This run uses the IHP SG13G2 PDK with a modified .lib file. The gates' delay, capacitance and power values were changed, so the results differ from those of the original IHP SG13G2. The other PDK files (.lef, .gds, wire RC) are unchanged.

===== src/rtl/clk_div_ctrl.sv =====
// Clock-enable sequencer: derives phase-aligned 4f/2f/1f strobes from clk32f
// with IDLE -> WARMUP -> RUN sequencing. Optional en_8f output: CLK_DIV_CTRL_8F_EN.
module clk_div_ctrl #(
    parameter int WARMUP_CYC = 16,
    parameter int WCNT_W     = 8
) (
    input  logic       clk32f,
    input  logic       reset_L,
    input  logic       start,
    input  logic       stop,
    output logic       en_4f,
    output logic       en_2f,
    output logic       en_1f,
`ifdef CLK_DIV_CTRL_8F_EN
    output logic       en_8f,
`endif
    output logic       ready,
    output logic       busy,
    output logic [4:0] phase
);

    typedef enum logic [1:0] {IDLE, WARMUP, RUN} state_t;

    // Terminal warm-up count; unreachable when WARMUP_CYC is 0 since WARMUP is skipped.
    localparam logic [WCNT_W-1:0] WTERM =
        (WARMUP_CYC == 0) ? '0 : WCNT_W'(WARMUP_CYC - 1);

    state_t            state_q, state_d;
    logic [4:0]        cnt_q, cnt_d;
    logic [WCNT_W-1:0] wcnt_q, wcnt_d;
    logic              pend_q, pend_d;

    always_ff @(posedge clk32f or negedge reset_L) begin
        if (!reset_L) begin
            state_q <= IDLE;
            cnt_q   <= '0;
            wcnt_q  <= '0;
            pend_q  <= 1'b0;
        end else begin
            state_q <= state_d;
            cnt_q   <= cnt_d;
            wcnt_q  <= wcnt_d;
            pend_q  <= pend_d;
        end
    end

    always_comb begin
        state_d = state_q;
        cnt_d   = cnt_q;
        wcnt_d  = wcnt_q;
        pend_d  = pend_q;
        case (state_q)
            IDLE: begin
                cnt_d  = '0;
                wcnt_d = '0;
                pend_d = 1'b0;
                if (start && !stop)
                    state_d = (WARMUP_CYC == 0) ? RUN : WARMUP;
            end
            WARMUP: begin
                if (stop) begin
                    state_d = IDLE;
                    wcnt_d  = '0;
                end else if (wcnt_q == WTERM) begin
                    state_d = RUN;
                    cnt_d   = '0;
                    wcnt_d  = '0;
                end else begin
                    wcnt_d = wcnt_q + 1'b1;
                end
            end
            RUN: begin
                pend_d = pend_q | stop;
                cnt_d  = cnt_q + 5'd1;
                // Stop only takes effect at the end of a full 1f period.
                if (cnt_q == 5'd31 && (pend_q || stop)) begin
                    state_d = IDLE;
                    cnt_d   = '0;
                    pend_d  = 1'b0;
                end
            end
            default: begin
                state_d = IDLE;
                cnt_d   = '0;
                wcnt_d  = '0;
                pend_d  = 1'b0;
            end
        endcase
    end

    logic run;
    assign run   = (state_q == RUN);
    assign ready = run;
    assign busy  = (state_q != IDLE);
    assign phase = cnt_q;
    assign en_4f = run && (cnt_q[2:0] == 3'b111);
    assign en_2f = run && (cnt_q[3:0] == 4'b1111);
    assign en_1f = run && (cnt_q == 5'd31);
`ifdef CLK_DIV_CTRL_8F_EN
    assign en_8f = run && (cnt_q[1:0] == 2'b11);
`endif

endmodule


===== config.mk =====
export PLATFORM = ihp-sg13g2
export DESIGN_NAME = clk_div_ctrl
export DESIGN_NICKNAME = d
export VERILOG_FILES = /design/src/rtl/clk_div_ctrl.sv
export SDC_FILE = /design/constraint.sdc
export NUM_CORES = 1
export LEC_CHECK = 0
export ABC_CLOCK_PERIOD_IN_PS = 3700
export BUFFER_PORTS_ARGS = -buffer_cell sg13g2_buf_4
export CAP_MARGIN = 15
export CORE_AREA = 25 25 88 91
export CTS_CLUSTER_SIZE = 4
export DETAILED_ROUTE_END_ITERATION = 8
export DIE_AREA = 0 0 113 116
export LIB_FILES = /design/modified/sg13g2_stdcell_typ_1p20V_25C.lib
export PLACE_DENSITY = 0.57
export SETUP_SLACK_MARGIN = 0.3
export SLEW_MARGIN = 30
export SYNTH_ARGS = -nofsm -noshare
export SYNTH_HDL_FRONTEND = slang
export SYNTH_SLANG_ARGS = --single-unit

===== constraint.sdc =====
create_clock -name clk32f -period 3.7 [get_ports clk32f]
set_input_delay 0.185 -clock clk32f [delete_from_list [all_inputs] [get_ports clk32f]]
set_output_delay 0.185 -clock clk32f [all_outputs]
set_load 0.01 [all_outputs]

===== ihp-sg13g2_excerpts/config.mk =====
# Some lines of ihp-sg13g2/config.mk
# A value set with ?= is a default, which the design's own settings replace.
export DONT_USE_CELLS += \
sg13g2_lgcp_1 \
sg13g2_sighold \
sg13g2_slgcp_1 \
sg13g2_dfrbp_2
export MIN_ROUTING_LAYER    ?= Metal2
export MAX_ROUTING_LAYER    ?= Metal5

===== ihp-sg13g2_excerpts/tech.lef =====
# Some lines of ihp-sg13g2/lef/sg13g2_tech.lef
LAYER Metal2
  TYPE ROUTING ;
  DIRECTION VERTICAL ;
  PITCH 0.48 ;
  WIDTH 0.20 ;
END Metal2
LAYER Metal3
  TYPE ROUTING ;
  DIRECTION HORIZONTAL ;
  PITCH 0.42 ;
  WIDTH 0.20 ;
END Metal3
LAYER Metal4
  TYPE ROUTING ;
  DIRECTION VERTICAL ;
  PITCH 0.48 ;
  WIDTH 0.20 ;
END Metal4
LAYER Metal5
  TYPE ROUTING ;
  DIRECTION HORIZONTAL ;
  PITCH 0.42 ;
  WIDTH 0.20 ;
END Metal5
# Some lines of ihp-sg13g2/lef/sg13g2_stdcell.lef
SITE CoreSite
  CLASS CORE ;
  SIZE 0.48 BY 3.78 ;
END CoreSite

===== ihp-sg13g2_excerpts/setRC.tcl =====
# Some lines of ihp-sg13g2/setRC.tcl
# Resistance in kohm and capacitance in pF, per um of wire. Final timing uses extracted values instead.
set_layer_rc -layer Metal2 -resistance 2.53519E-03 -capacitance 1.69121E-04
set_layer_rc -layer Metal3 -resistance 1.54329E-03 -capacitance 1.82832E-04
set_layer_rc -layer Metal4 -resistance 6.31424E-04 -capacitance 1.66454E-04
set_layer_rc -layer Metal5 -resistance 6.84051E-04 -capacitance 8.57431E-05
set_wire_rc -signal -resistance 2.07259E-03 -capacitance 1.73072E-04
set_wire_rc -clock -resistance 2.48603E-03 -capacitance 1.44812E-04

===== ihp-sg13g2_excerpts/modified/cells.lib =====
/* modified .lib: these are not the original PDK's values */
/* An excerpt, not the whole library; the values are the modified ones that the flow read. Cells:
   for some kinds of gate, the type with the most total area after synthesis (run 1). Some cells of
   the worst setup path after synthesis (run 1) are included. Some of that path's arcs have their
   delay table, with only the index points near the path's slews and loads. Where several tables fit
   an arc's edges, the slowest sets its delay; tables that set no delay on this path are left out.
   Further tables are examples, with their first few index points only. Other cells, attributes and
   tables are omitted. */
/* /design/modified/sg13g2_stdcell_typ_1p20V_25C.lib (modified) */
library (sg13g2_stdcell_typ_1p20V_25C) {
  delay_model : table_lookup;
  capacitive_load_unit (1,pf);
  leakage_power_unit : "1pW";
  time_unit : "1ns";
  voltage_unit : "1V";
  nom_voltage : 1.2;
  power_lut_template (POWER_7x7ds1) {
    variable_1 : input_transition_time;
    variable_2 : total_output_net_capacitance;
  }
  lu_table_template (TIMING_DELAY_7x7ds1) {
    variable_1 : input_net_transition;
    variable_2 : total_output_net_capacitance;
  }
  power_lut_template (passive_POWER_7x1ds1) {
    variable_1 : input_transition_time;
  }
  cell (sg13g2_a21o_1) {
    area : 12.7008;
    cell_leakage_power : 112.39;
    pin (X) {
      direction : "output";
      function : "((A1*A2)+B1)";
      max_capacitance : 0.3;
      internal_power () {
        related_pin : "B1";
        rise_power (POWER_7x7ds1) {
          index_1 ("0.0186, 0.0966");
          index_2 ("0.001, 0.0234, 0.039");
          values ( \
            "0.00448308, 0.00478157, 0.0047826", \
            "0.00422769, 0.00448102, 0.00457721" \
          );
        }
      }
    }
    pin (A1) {
      direction : "input";
      capacitance : 0.00271758;
    }
    pin (A2) {
      direction : "input";
      capacitance : 0.00280734;
    }
    pin (B1) {
      direction : "input";
      capacitance : 0.00263163;
    }
  }
  cell (sg13g2_a221oi_1) {
    area : 14.5152;
    pin (Y) {
      direction : "output";
      function : "!((A1*A2)+(B1*B2)+C1)";
      max_capacitance : 0.3;
      timing () {
        related_pin : "B1";
        timing_sense : negative_unate;
        timing_type : combinational;
        when : "(A1 * !A2 * B2 * !C1)";
        cell_fall (TIMING_DELAY_7x7ds1) {
          index_1 ("0.0186, 0.0966");
          index_2 ("0.001, 0.0234, 0.039");
          values ( \
            "0.0552954, 0.170057, 0.248022", \
            "0.0934546, 0.221269, 0.29977" \
          );
        }
      }
    }
    pin (A1) {
      direction : "input";
      capacitance : 0.00296655;
    }
    pin (A2) {
      direction : "input";
      capacitance : 0.00300247;
    }
    pin (B1) {
      direction : "input";
      capacitance : 0.00292453;
    }
    pin (B2) {
      direction : "input";
      capacitance : 0.00302059;
    }
    pin (C1) {
      direction : "input";
      capacitance : 0.0028559;
    }
  }
  cell (sg13g2_and4_1) {
    area : 14.5152;
    cell_leakage_power : 104.817;
    pin (X) {
      direction : "output";
      function : "(A*B*C*D)";
      max_capacitance : 0.3;
      timing () {
        related_pin : "D";
        timing_sense : positive_unate;
        timing_type : combinational;
        cell_rise (TIMING_DELAY_7x7ds1) {
          index_1 ("0.0186, 0.0966");
          index_2 ("0.001, 0.0234");
          values ( \
            "0.19833, 0.315971", \
            "0.238019, 0.356204" \
          );
        }
      }
    }
    pin (A) {
      direction : "input";
      capacitance : 0.00227498;
    }
    pin (B) {
      direction : "input";
      capacitance : 0.00239596;
    }
    pin (C) {
      direction : "input";
      capacitance : 0.00239154;
    }
    pin (D) {
      direction : "input";
      capacitance : 0.00239918;
    }
  }
  cell (sg13g2_buf_2) {
    area : 9.072;
    cell_leakage_power : 176.099;
    pin (X) {
      direction : "output";
      function : "A";
      max_capacitance : 0.6;
      timing () {
        related_pin : "A";
        timing_sense : positive_unate;
        timing_type : combinational;
        cell_rise (TIMING_DELAY_7x7ds1) {
          index_1 ("0.0186, 0.0966");
          index_2 ("0.001, 0.0468, 0.078");
          values ( \
            "0.0835418, 0.188041, 0.253251", \
            "0.139328, 0.245437, 0.310576" \
          );
        }
      }
    }
    pin (A) {
      direction : "input";
      capacitance : 0.00358839;
    }
  }
  cell (sg13g2_dfrbpq_1) {
    area : 48.9888;
    cell_leakage_power : 398.202;
    pin (Q) {
      direction : "output";
      function : "IQ";
      max_capacitance : 0.3;
      timing () {
        related_pin : "CLK";
        timing_sense : non_unate;
        timing_type : rising_edge;
        cell_rise (TIMING_DELAY_7x7ds1) {
          index_1 ("0.0186, 0.0966, 0.174");
          index_2 ("0.001, 0.0234");
          values ( \
            "0.182885, 0.259221", \
            "0.226843, 0.303851", \
            "0.256876, 0.333742" \
          );
        }
      }
    }
    pin (CLK) {
      direction : "input";
      capacitance : 0.00301895;
      internal_power () {
        rise_power (passive_POWER_7x1ds1) {
          index_1 ("0.0186, 0.0966");
          values ( \
            "0.00684902, 0.00660951" \
          );
        }
      }
    }
    pin (D) {
      direction : "input";
      capacitance : 0.00154739;
    }
    pin (RESET_B) {
      direction : "input";
      capacitance : 0.00554446;
    }
    ff (IQ,IQN) {
      clear : "RESET_B'";
      clocked_on : "CLK";
      next_state : "D";
    }
  }
  cell (sg13g2_inv_1) {
    area : 5.4432;
    cell_leakage_power : 40.9521;
    pin (Y) {
      direction : "output";
      function : "!(A)";
      max_capacitance : 0.3;
      timing () {
        related_pin : "A";
        timing_sense : negative_unate;
        timing_type : combinational;
        cell_rise (TIMING_DELAY_7x7ds1) {
          index_1 ("0.0186, 0.0966");
          index_2 ("0.001, 0.0234, 0.039");
          values ( \
            "0.0176856, 0.0730113, 0.110198", \
            "0.0342567, 0.109546, 0.148214" \
          );
        }
      }
    }
    pin (A) {
      direction : "input";
      capacitance : 0.00255203;
    }
  }
  cell (sg13g2_mux2_1) {
    area : 18.144;
    cell_leakage_power : 147.803;
    pin (X) {
      direction : "output";
      function : "(!S*A0)+(S*A1)";
      max_capacitance : 0.3;
      timing () {
        related_pin : "A0";
        timing_sense : positive_unate;
        timing_type : combinational;
        cell_rise (TIMING_DELAY_7x7ds1) {
          index_1 ("0.0186, 0.0966, 0.174");
          index_2 ("0.001, 0.0234, 0.039");
          values ( \
            "0.118977, 0.225328, 0.292176", \
            "0.172459, 0.279311, 0.346305", \
            "0.208853, 0.31705, 0.384259" \
          );
        }
      }
    }
    pin (A0) {
      direction : "input";
      capacitance : 0.00314202;
    }
    pin (A1) {
      direction : "input";
      capacitance : 0.00325961;
    }
    pin (S) {
      direction : "input";
      capacitance : 0.00570685;
    }
  }
  cell (sg13g2_nand2_1) {
    area : 7.2576;
    cell_leakage_power : 72.3086;
    pin (Y) {
      direction : "output";
      function : "!(A*B)";
      max_capacitance : 0.3;
      timing () {
        related_pin : "A";
        timing_sense : negative_unate;
        timing_type : combinational;
        cell_rise (TIMING_DELAY_7x7ds1) {
          index_1 ("0.0186, 0.0966");
          index_2 ("0.001, 0.0234, 0.039");
          values ( \
            "0.0209006, 0.0799115, 0.119688", \
            "0.0402092, 0.119152, 0.160348" \
          );
        }
      }
    }
    pin (A) {
      direction : "input";
      capacitance : 0.00383829;
    }
    pin (B) {
      direction : "input";
      capacitance : 0.0039609;
    }
  }
  cell (sg13g2_nor2_1) {
    area : 7.2576;
    cell_leakage_power : 92.0451;
    pin (Y) {
      direction : "output";
      function : "!(A+B)";
      max_capacitance : 0.3;
      timing () {
        related_pin : "A";
        timing_sense : negative_unate;
        timing_type : combinational;
        cell_rise (TIMING_DELAY_7x7ds1) {
          index_1 ("0.0186, 0.0966");
          index_2 ("0.001, 0.0234, 0.039");
          values ( \
            "0.0448843, 0.185021, 0.281085", \
            "0.0702033, 0.218323, 0.314709" \
          );
        }
      }
    }
    pin (A) {
      direction : "input";
      capacitance : 0.00386166;
    }
    pin (B) {
      direction : "input";
      capacitance : 0.00370721;
    }
  }
  cell (sg13g2_o21ai_1) {
    area : 9.072;
    cell_leakage_power : 83.5824;
    pin (Y) {
      direction : "output";
      function : "!((A1+A2)*B1)";
      max_capacitance : 0.3;
      timing () {
        related_pin : "A1";
        timing_sense : negative_unate;
        timing_type : combinational;
        cell_rise (TIMING_DELAY_7x7ds1) {
          index_1 ("0.0186, 0.0966");
          index_2 ("0.001, 0.0234");
          values ( \
            "0.0561469, 0.187847", \
            "0.0800926, 0.215067" \
          );
        }
      }
      internal_power () {
        related_pin : "B1";
        rise_power (POWER_7x7ds1) {
          index_1 ("0.0186, 0.0966");
          index_2 ("0.001, 0.0234, 0.039");
          values ( \
            "0.0017434, 0.00227209, 0.00226424", \
            "0.00158552, 0.00202911, 0.00206923" \
          );
        }
      }
    }
    pin (A1) {
      direction : "input";
      capacitance : 0.00448416;
    }
    pin (A2) {
      direction : "input";
      capacitance : 0.004443;
    }
    pin (B1) {
      direction : "input";
      capacitance : 0.00426881;
    }
  }
  cell (sg13g2_or2_1) {
    area : 9.072;
    cell_leakage_power : 93.0649;
    pin (X) {
      direction : "output";
      function : "(A+B)";
      max_capacitance : 0.3;
      timing () {
        related_pin : "A";
        timing_sense : positive_unate;
        timing_type : combinational;
        cell_fall (TIMING_DELAY_7x7ds1) {
          index_1 ("0.0186, 0.0966, 0.174");
          index_2 ("0.001, 0.0234");
          values ( \
            "0.102001, 0.173114", \
            "0.134297, 0.206314", \
            "0.156855, 0.230723" \
          );
        }
      }
    }
    pin (A) {
      direction : "input";
      capacitance : 0.00219719;
    }
    pin (B) {
      direction : "input";
      capacitance : 0.00204444;
    }
  }
  cell (sg13g2_xor2_1) {
    area : 14.5152;
    cell_leakage_power : 205.147;
    pin (X) {
      direction : "output";
      function : "(A^B)";
      max_capacitance : 0.3;
      timing () {
        related_pin : "A";
        timing_sense : non_unate;
        timing_type : combinational;
        cell_rise (TIMING_DELAY_7x7ds1) {
          index_1 ("0.0186, 0.0966");
          index_2 ("0.001, 0.0234");
          values ( \
            "0.0616625, 0.2002", \
            "0.0917066, 0.234955" \
          );
        }
      }
    }
    pin (A) {
      direction : "input";
      capacitance : 0.00654961;
    }
    pin (B) {
      direction : "input";
      capacitance : 0.0058546;
    }
  }
}

# results with the modified .lib
### Word-level counts from Yosys, hierarchy flattened

Cells that the tools add are included.

* word-level logic and storage cells: 43
* bits in registers: 16
* bits of input ports: 4
* output and inout bits: 10

* eq/ne operators: 11
* bitwise logic cells: 1
* reduce and logical (&&, ||, !) cells: 11
* mux-type cells: 14
* add/sub/neg operators: 2

Operator list (number)
* $mux 8: 2
* $pmux 8 s2: 1
* $mux 5: 3
* $pmux 5 s2: 1
* $add 8x1->8 const B: 1
* $eq 8x4->1 const B: 1
* $mux 2: 4
* $ne 2x2->1 const B: 3
* $pmux 2 s3: 1
* $add 5x1->5 const B: 1
* $eq 5x5->1 const B: 1
* $logic_and 1x1->1: 5
* $eq 4x4->1 const B: 1
* $eq 3x3->1 const B: 1
* $ne 3x3->1 const B: 1
* $reduce_and 3->1: 1
* $eq 2x1->1 const B: 1
* $eq 2x2->1 const B: 1
* $logic_not 2->1: 1
* $ne 2x1->1 const B: 1
* $pmux 1 s2: 1
* $reduce_and 2->1: 1
* $reduce_bool 2->1: 1
* $logic_not 1->1: 1
* 3 further kinds: 3

### Depth between registers and ports, before layout

Gate-level depths: netlist (run 1).

* word-level depth: 4
* gate-level depth with buffers: 7
* mapped depth without buffers: 6

### Worst setup path before layout (run 1)

OpenSTA, ideal clock, no wires.

* path kind: reg2reg
* from: reg wcnt_q[2]
* to: reg wcnt_q[7]
* arrival time: 1043 ps
* slack: 2516 ps
* buffers on the path: 1
* required time: 3559 ps
* library setup time: 141 ps
* period minus slack after synthesis: 1184 ps
* stages on the path, launching flop included: 6
* cells stage by stage: dfrbpq_1 -> and4_1 -> buf_2 -> and3_1 -> a221oi_1 -> or2_1

* cells in the longest elaborated chain, start to end: 4
* elaborated cells between the ends (all ways): 5

RTL lines
* start: declaration: RTL line 30 `logic [WCNT_W-1:0] wcnt_q, wcnt_d;`
* start signal: assignment: RTL line 42 `wcnt_q <= wcnt_d;`
* $add 8x1->8 / $eq 8x4->1 (equally long branches): RTL line 69, 64
* $mux 8 (*): RTL line 64 `end else if (wcnt_q == WTERM) begin`
* $mux 8 (*): RTL line 61 `if (stop) begin`
* $pmux 8 s2 (*): RTL line 52 `case (state_q)`

Every way passes the cells marked *; elsewhere a longest branch is shown, timed or not.
A chain may end at the register's enable or synchronous reset.

### Final worst setup path (run 1)

* from: reg state_q[0]
* to: out ready

* cells in the longest elaborated chain, start to end: 1

RTL lines
* start: declaration: RTL line 28 `state_t state_q, state_d;`
* start signal: assignment: RTL line 40 `state_q <= state_d;`
* $eq 2x2->1: RTL line 92 `assign run = (state_q == RUN);`
* end: declaration: RTL line 17 `output logic ready,`

No other way between the ends.

### Cells and area after synthesis (run 1), for the excerpt's cell types

Cells by type
* dfrbpq_1: number 16, area of all instances 783.8 sq um
* o21ai_1: number 10, area of all instances 90.7 sq um
* a21o_1: number 7, area of all instances 88.9 sq um
* nand2_1: number 10, area of all instances 72.6 sq um
* nor2_1: number 8, area of all instances 58.1 sq um
* inv_1: number 7, area of all instances 38.1 sq um
* mux2_1: number 2, area of all instances 36.3 sq um
* and4_1: number 2, area of all instances 29.0 sq um
* xor2_1: number 2, area of all instances 29.0 sq um
* buf_2: number 3, area of all instances 27.2 sq um
* or2_1: number 3, area of all instances 27.2 sq um
* a221oi_1: number 1, area of all instances 14.5 sq um
* types not in the excerpt (14): number 25, area of all instances 272.2 sq um
* total: number 96, area of all instances 1567.6 sq um

### Worst setup path after synthesis (run 1), arc by arc

OpenSTA, ideal clock, no wires.

* path kind: reg2reg
* clock arrival at the launching flip-flop: 0.0000 ns

Arc by arc
* dfrbpq_1: arc CLK to Q, edges rise to rise, slew at the input 0.0000 ns, fanout 4, load capacitance 0.0171 pF, cell delay 0.2271 ns
* and4_1: arc D to X, edges rise to rise, slew at the input 0.0924 ns, fanout 1, load capacitance 0.0036 pF, cell delay 0.2498 ns
* buf_2: arc A to X, edges rise to rise, slew at the input 0.0602 ns, fanout 5, load capacitance 0.0178 pF, cell delay 0.1520 ns
* and3_1: arc C to X, edges rise to rise, slew at the input 0.0730 ns, fanout 2, load capacitance 0.0060 pF, cell delay 0.1991 ns
* a221oi_1: arc B1 to Y, edges rise to fall, slew at the input 0.0639 ns, fanout 1, load capacitance 0.0022 pF, cell delay 0.0840 ns
* or2_1: arc A to X, edges fall to fall, slew at the input 0.0838 ns, fanout 1, load capacitance 0.0016 pF, cell delay 0.1308 ns

* arrival time: 1.0429 ns
* required time: 3.5593 ns
* slack: 2.5164 ns

# results with the modified .lib
==> flow_summary.yaml, run 1 <==
outcome:
  outcome: "complete, no violations"
finish:
  area_delta_synth_final_pct: 15.0
  final_common_cell: "dfrbpq_1"
  most-common-layout-cells: "dfrbpq_1 (16), buf_4 (13), nand2_1 (10), o21ai_1 (10), nor2_1 (8)"
  drive_gt1_frac: 0.183
  fin_nets: 121
  n_fill_cell: 251
  final_cell_area_sq_um: 1800
  diodes: 0
  regArea_sq_um: 784
  multi_input_area_sq_um: 719
clock_tree:
  cts_inserted_buffers: 5
  cts_setup_buffers: 0
  clock_latency_ns: 0.31
  cts_sinks: 16
  hold_buffers: 0
  clk_path_buf_depth: 2
  cts.htree.levels: 2
  cts_root_buf: "buf_2"
  cts_resized: 0
  clkTransAtPathRegs_ns: 0.08
  cts_tree: "built"
critical_path:
  cp-endpoint: "ready"
  r2r_setup_slack_ns: 2.30
  crit_cells: 5
  r2r_cells: 7
  cp_slowest_cell: "buf_1"
  r2r_end: "wcnt_q[7]"
  crit_type: "reg -> out"
  critical_path.startpoint: "state_q[0]"
  r2r_start: "state_q[0]"
  path_cells: "inv_1 -> nand2_2 -> inv_1 -> buf_1 -> buf_4"
  startpoint_type: "flip-flop"
  critPathTopFamily: "buffers and inverters"
  endpoint_kind: "output port"
  path_max_fanout: 8
  worstPathArrival_ns: 1.44
  path_buf_inv: 4
  cp_common_cell: "inv_1"
  cp_data_required_time_ns: 3.51
  worst_path_largest_cell_delay_ns: 0.28
sta:
  setup_ws_ns: 2.08
  finalClockSkew_ns: 0.00754
  relSlewSlack: 0.855
  drv_fanout: 0
  min_period_over_period: 0.438
  hold_viol_final: 0
  rsz0062_at_grt: "no"
  worst_slew_pin_slew_ns: 0.363
  tns_ns: 0
  min_period_ns: 1.62
  drv_slew: 0
  finalSetupViolCount: 0
  fmax_mhz: 617
pwr:
  power_uw: 223
  powerDensity_nw_per_um2: 123
  peakVddDrop_mv: 0.575
  power.leakage_uw: 0.124
routing:
  routedWlPerCell_um: 23.9
  drc_errors: 0
  wl_metal3_um: 1220
  vias: 718
  wl_metal4_um: 45
  drt_iter0_drc: 51
  ant_nets: 0
  wl_metal2_um: 1490
  first_pass_iters: 4
  avgViaCountPerCell: 6.24
  routed_wl_um: 2750
die:
  ios: 14
  initial_core_util: 0.391
  taps: 0
  die_x_um: 113
  dieArea_sq_um: 13100
  rows: 17
  core-area_sq_um: 4010
  fp.dieH_um: 116
global_route:
  antenna_found_initial: 0
  grt_max_degree: 9
  grt_pass1_wl_um: 4700
  grt_usage: 0.0335
  grt_pass1_vias: 744
  grt-ovfl-total: 0
placement:
  pre_cts_slack_ns: 2.33
  dpl.hpwl_um: 2190
  numPortBuffers: 13
  placed_area_sq_um: 1760
  place_congestion: 0.478
synthesis:
  syn_area_sq_um: 1570
  synth_nets: 100
  yosys_warnings: 1
  synth_top_area_frac: 0.500
  ys_top_cells_by_area: "dfrbpq_1 (50%), o21ai_1 (5.8%), a21o_1 (5.7%)"
  syn_avg_cell_area_sq_um: 16.3
  ys_seq_elements: 16
  synth_largest_area_cell: "dfrbpq_1"
  yosysSeqAreaShare: 0.500
  netlist_instances: 96
  yosysUniqueCellTypes: 26
worst_hold_path:
  min_delay_path_depth: 2
  hp-class: "in -> reg"
flow_run:
  maxCapViolations: 0
synth_stat cells:
cell / number
dfrbpq_1: 16
nand2_1: 10
o21ai_1: 10
nor2_1: 8
a21o_1: 7
inv_1: 7
nor3_1: 4
buf_2: 3
nand3_1: 3
nor4_1: 3
or2_1: 3
a21oi_1: 2
and2_1: 2
and4_1: 2
mux2_1: 2
nand2b_1: 2
nand4_1: 2
xor2_1: 2
a221oi_1: 1
and3_1: 1
nand2_2: 1
nand2b_2: 1
nand3b_1: 1
nor4_2: 1
or3_1: 1
xnor2_1: 1
how the worst min path moves through the flow:
stage / startpoint / to / slack [ns]
floorplan: stop / state_q[0] / 0.26
global placement: pend_q / pend_q / 0.32
detailed placement: pend_q / pend_q / 0.33
CTS: stop / state_q[0] / 0.08
global route: start / state_q[0] / 0.05
finish: stop / state_q[0] / 0.1
routing by layer:
layer / up-vias / global-route usage / part of all wire
Metal5: - / 0 / 0
Metal3: 13 / 0.0546 / 0.44
Metal1: 382 / - / -
Metal2: 323 / 0.0819 / 0.54
Metal4: 0 / 0 / 0.016
metrics by stage:
stage	cells	hold WS, ns	util
6_report	115	0.0957	0.450
5_1_grt	115	0.0460	0.450
4_1_cts	115	0.0800	0.450
3_5_place_dp	110	0.333	0.438
3_3_place_gp	110	0.323	0.438
2_1_floorplan	96	0.255	-
kinds of logic after synthesis:
kind of cell | after synthesis | share of synthesized area
AO/OA/AOI/OAI | 20 | 0.135
XOR/XNOR | 3 | 0.0278
buffers and inverters | 10 | 0.0417
flip-flops | 16 | 0.500
multiplexers | 2 | 0.0231
AND/OR/NAND/NOR | 45 | 0.272
state kept, by name (all words and copies together), names as in the netlist:
name     cells
wcnt_q       8
phase        5
state_q      2
pend_q       1
where the power goes:
group | switching [uW] | internal (uW) | total, uW
Combinational | 8.24 | 4.95 | 13.2
Clock | 40.0 | 23.8 | 63.9
Sequential | 1.34 | 144 | 145
Total | 49.6 | 173 | 223
final cells by class:
type                       count  area share
clock buffer                   5      0.0252
inverter                       7      0.0211
multi-input combinational     70       0.398
sequential                    16       0.435
timing repair buffer          17       0.121
No activity file was read; power rests on OpenSTA's default activity.
==> run 2: changes to the inputs <==
Settings changed: ABC_CLOCK_PERIOD_IN_PS 3700 to 1650.
Clock period 3.7 ns to 1.65 ns, I/O delays scaled along.
# results with the modified .lib
==> run 2 against run 1 <==
  * Flip-flop and latch count did not move
  * Combinational power increased to 2.6 times the previous value
  * Global-route usage did not move
  * Largest power group unchanged
  * Cell area rose by 8.7%
  * Sequential share of layout area shrank 3.1 points
==> flow_summary.yaml, run 2 (synthesis gave the netlist of run 1 again) <==
outcome:
  outcome: "complete, no violations"
global_route:
  grt-ovfl-total: 0
  grt_pass1_vias: 743
  grt_pass1_wl_um: 4730
  grt_max_degree: 9
  grt_usage: 0.0335
  antenna_found_initial: 0
die:
  die_x_um: 113
  initial_core_util: 0.391
  fp.dieH_um: 116
  dieArea_sq_um: 13100
  core-area_sq_um: 4010
  taps: 0
  ios: 14
  rows: 17
worst_hold_path:
  min_delay_path_depth: 2
  hp-class: "reg -> reg"
routing:
  ant_nets: 0
  vias: 804
  avgViaCountPerCell: 6.23
  routedWlPerCell_um: 24.1
  routed_wl_um: 3110
  drt_iter0_drc: 62
  drc_errors: 0
  first_pass_iters: 4
clock_tree:
  clkTransAtPathRegs_ns: 0.08
  cts.htree.levels: 2
  cts_sinks: 16
  cts_inserted_buffers: 5
  clock_latency_ns: 0.32
  clk_path_buf_depth: 2
  cts_tree: "built"
  cts_root_buf: "buf_2"
finish:
  largest_reg_flops: 8
  most-common-layout-cells: "buf_1 (14), buf_4 (13), dfrbpq_1 (12)"
  n_fill_cell: 238
  drive_gt1_frac: 0.209
  area_delta_synth_final_pct: 25.0
  diodes: 0
  top_register: "wcnt_q"
  final_common_cell: "buf_1"
  fin_nets: 135
  multi_input_area_sq_um: 722
  regArea_sq_um: 791
sta:
  rsz0062_at_grt: "yes"
  worst_slew_pin_slew_ns: 0.359
  hold_viol_final: 0
  fmax_mhz: 783
  min_period_ns: 1.28
  setup_ws_ns: 0.373
  finalClockSkew_ns: 0.00557
  drv_slew: 0
  drv_fanout: 0
  min_period_over_period: 0.774
  tns_ns: 0
  relSlewSlack: 0.857
  finalSetupViolCount: 0
placement:
  dpl.hpwl_um: 2260
  place_congestion: 0.458
  pre_cts_slack_ns: 0.293
  numPortBuffers: 13
pwr:
  power.leakage_uw: 0.119
  powerDensity_nw_per_um2: 261
  peakVddDrop_mv: 1.64
critical_path:
  worstPathArrival_ns: 1.19
  r2r_setup_slack_ns: 0.37
  r2r_cells: 4
  path_max_fanout: 6
  startpoint_type: "flip-flop"
  crit_type: "reg -> out"
  endpoint_kind: "output port"
  cp_data_required_time_ns: 1.57
flow_run:
  maxCapViolations: 0
run 2: path summary, 6_finish.rpt:
path,start,endpoint
max reg2reg,wcnt_q[1],wcnt_q[7]
max,phase[2],en_2f
min,pend_q,pend_q
min reg2reg,pend_q,pend_q
max in group asynchronous,reset_L,wcnt_q[0]
min in group asynchronous,reset_L,phase[2]
run 2: final cells by class:
| cell class | instances | share of cell area |
|---|---|---|
| Sequential cell | 16 | 0.404 |
| Multi-Input combinational cell | 70 | 0.369 |
| Timing Repair Buffer | 31 | 0.185 |
| Clock buffer | 5 | 0.0231 |
| Inverter | 7 | 0.0194 |
run 2: repair_timing:
item | 4_1_cts | 5_1_grt
hold endpoints to repair | 2 | 0
endpoints found under the setup margin | 3 | 7
hold buffers | 3 | 0
pin swaps | 0 | 3
setup buffers | 2 | 8
resized for setup | 4 | 3
run 2: per-stage QoR:
stage / hold WS [ns] / area (sq um) / total power, uW / std cells / utilization
floorplan: 0.153 / 1570 / 347 / 96 / -
CTS: 0.358 / 1880 / 517 / 121 / 0.470
detailed placement: 0.321 / 1770 / 364 / 111 / 0.440
global placement: 0.319 / 1770 / 364 / 111 / 0.440
finish: 0.353 / 1960 / 511 / 129 / 0.489
global route: 0.380 / 1960 / 536 / 129 / 0.489
run 2: layer usage:
metal	GRT usage	vias to the layer above	routed length (um)
Metal1	-	413	-
Metal2	0.0914	364	1740
Metal3	0.0470	27	1260
Metal4	0	0	120
Metal5	0	-	0
run 2: critical path: stages (launching register included):
cell and delay, ns:
dfrbpq_2 0.29, nand3_1 0.15, nor2_2 0.12, and2_1 0.17, buf_4 0.15
run 2: report_power, final:
part | switching, uW | total, uW | internal, uW
Sequential | 3.04 | 327 | 323
Clock | 95.5 | 149 | 53.5
Combinational | 20.3 | 34.9 | 14.5
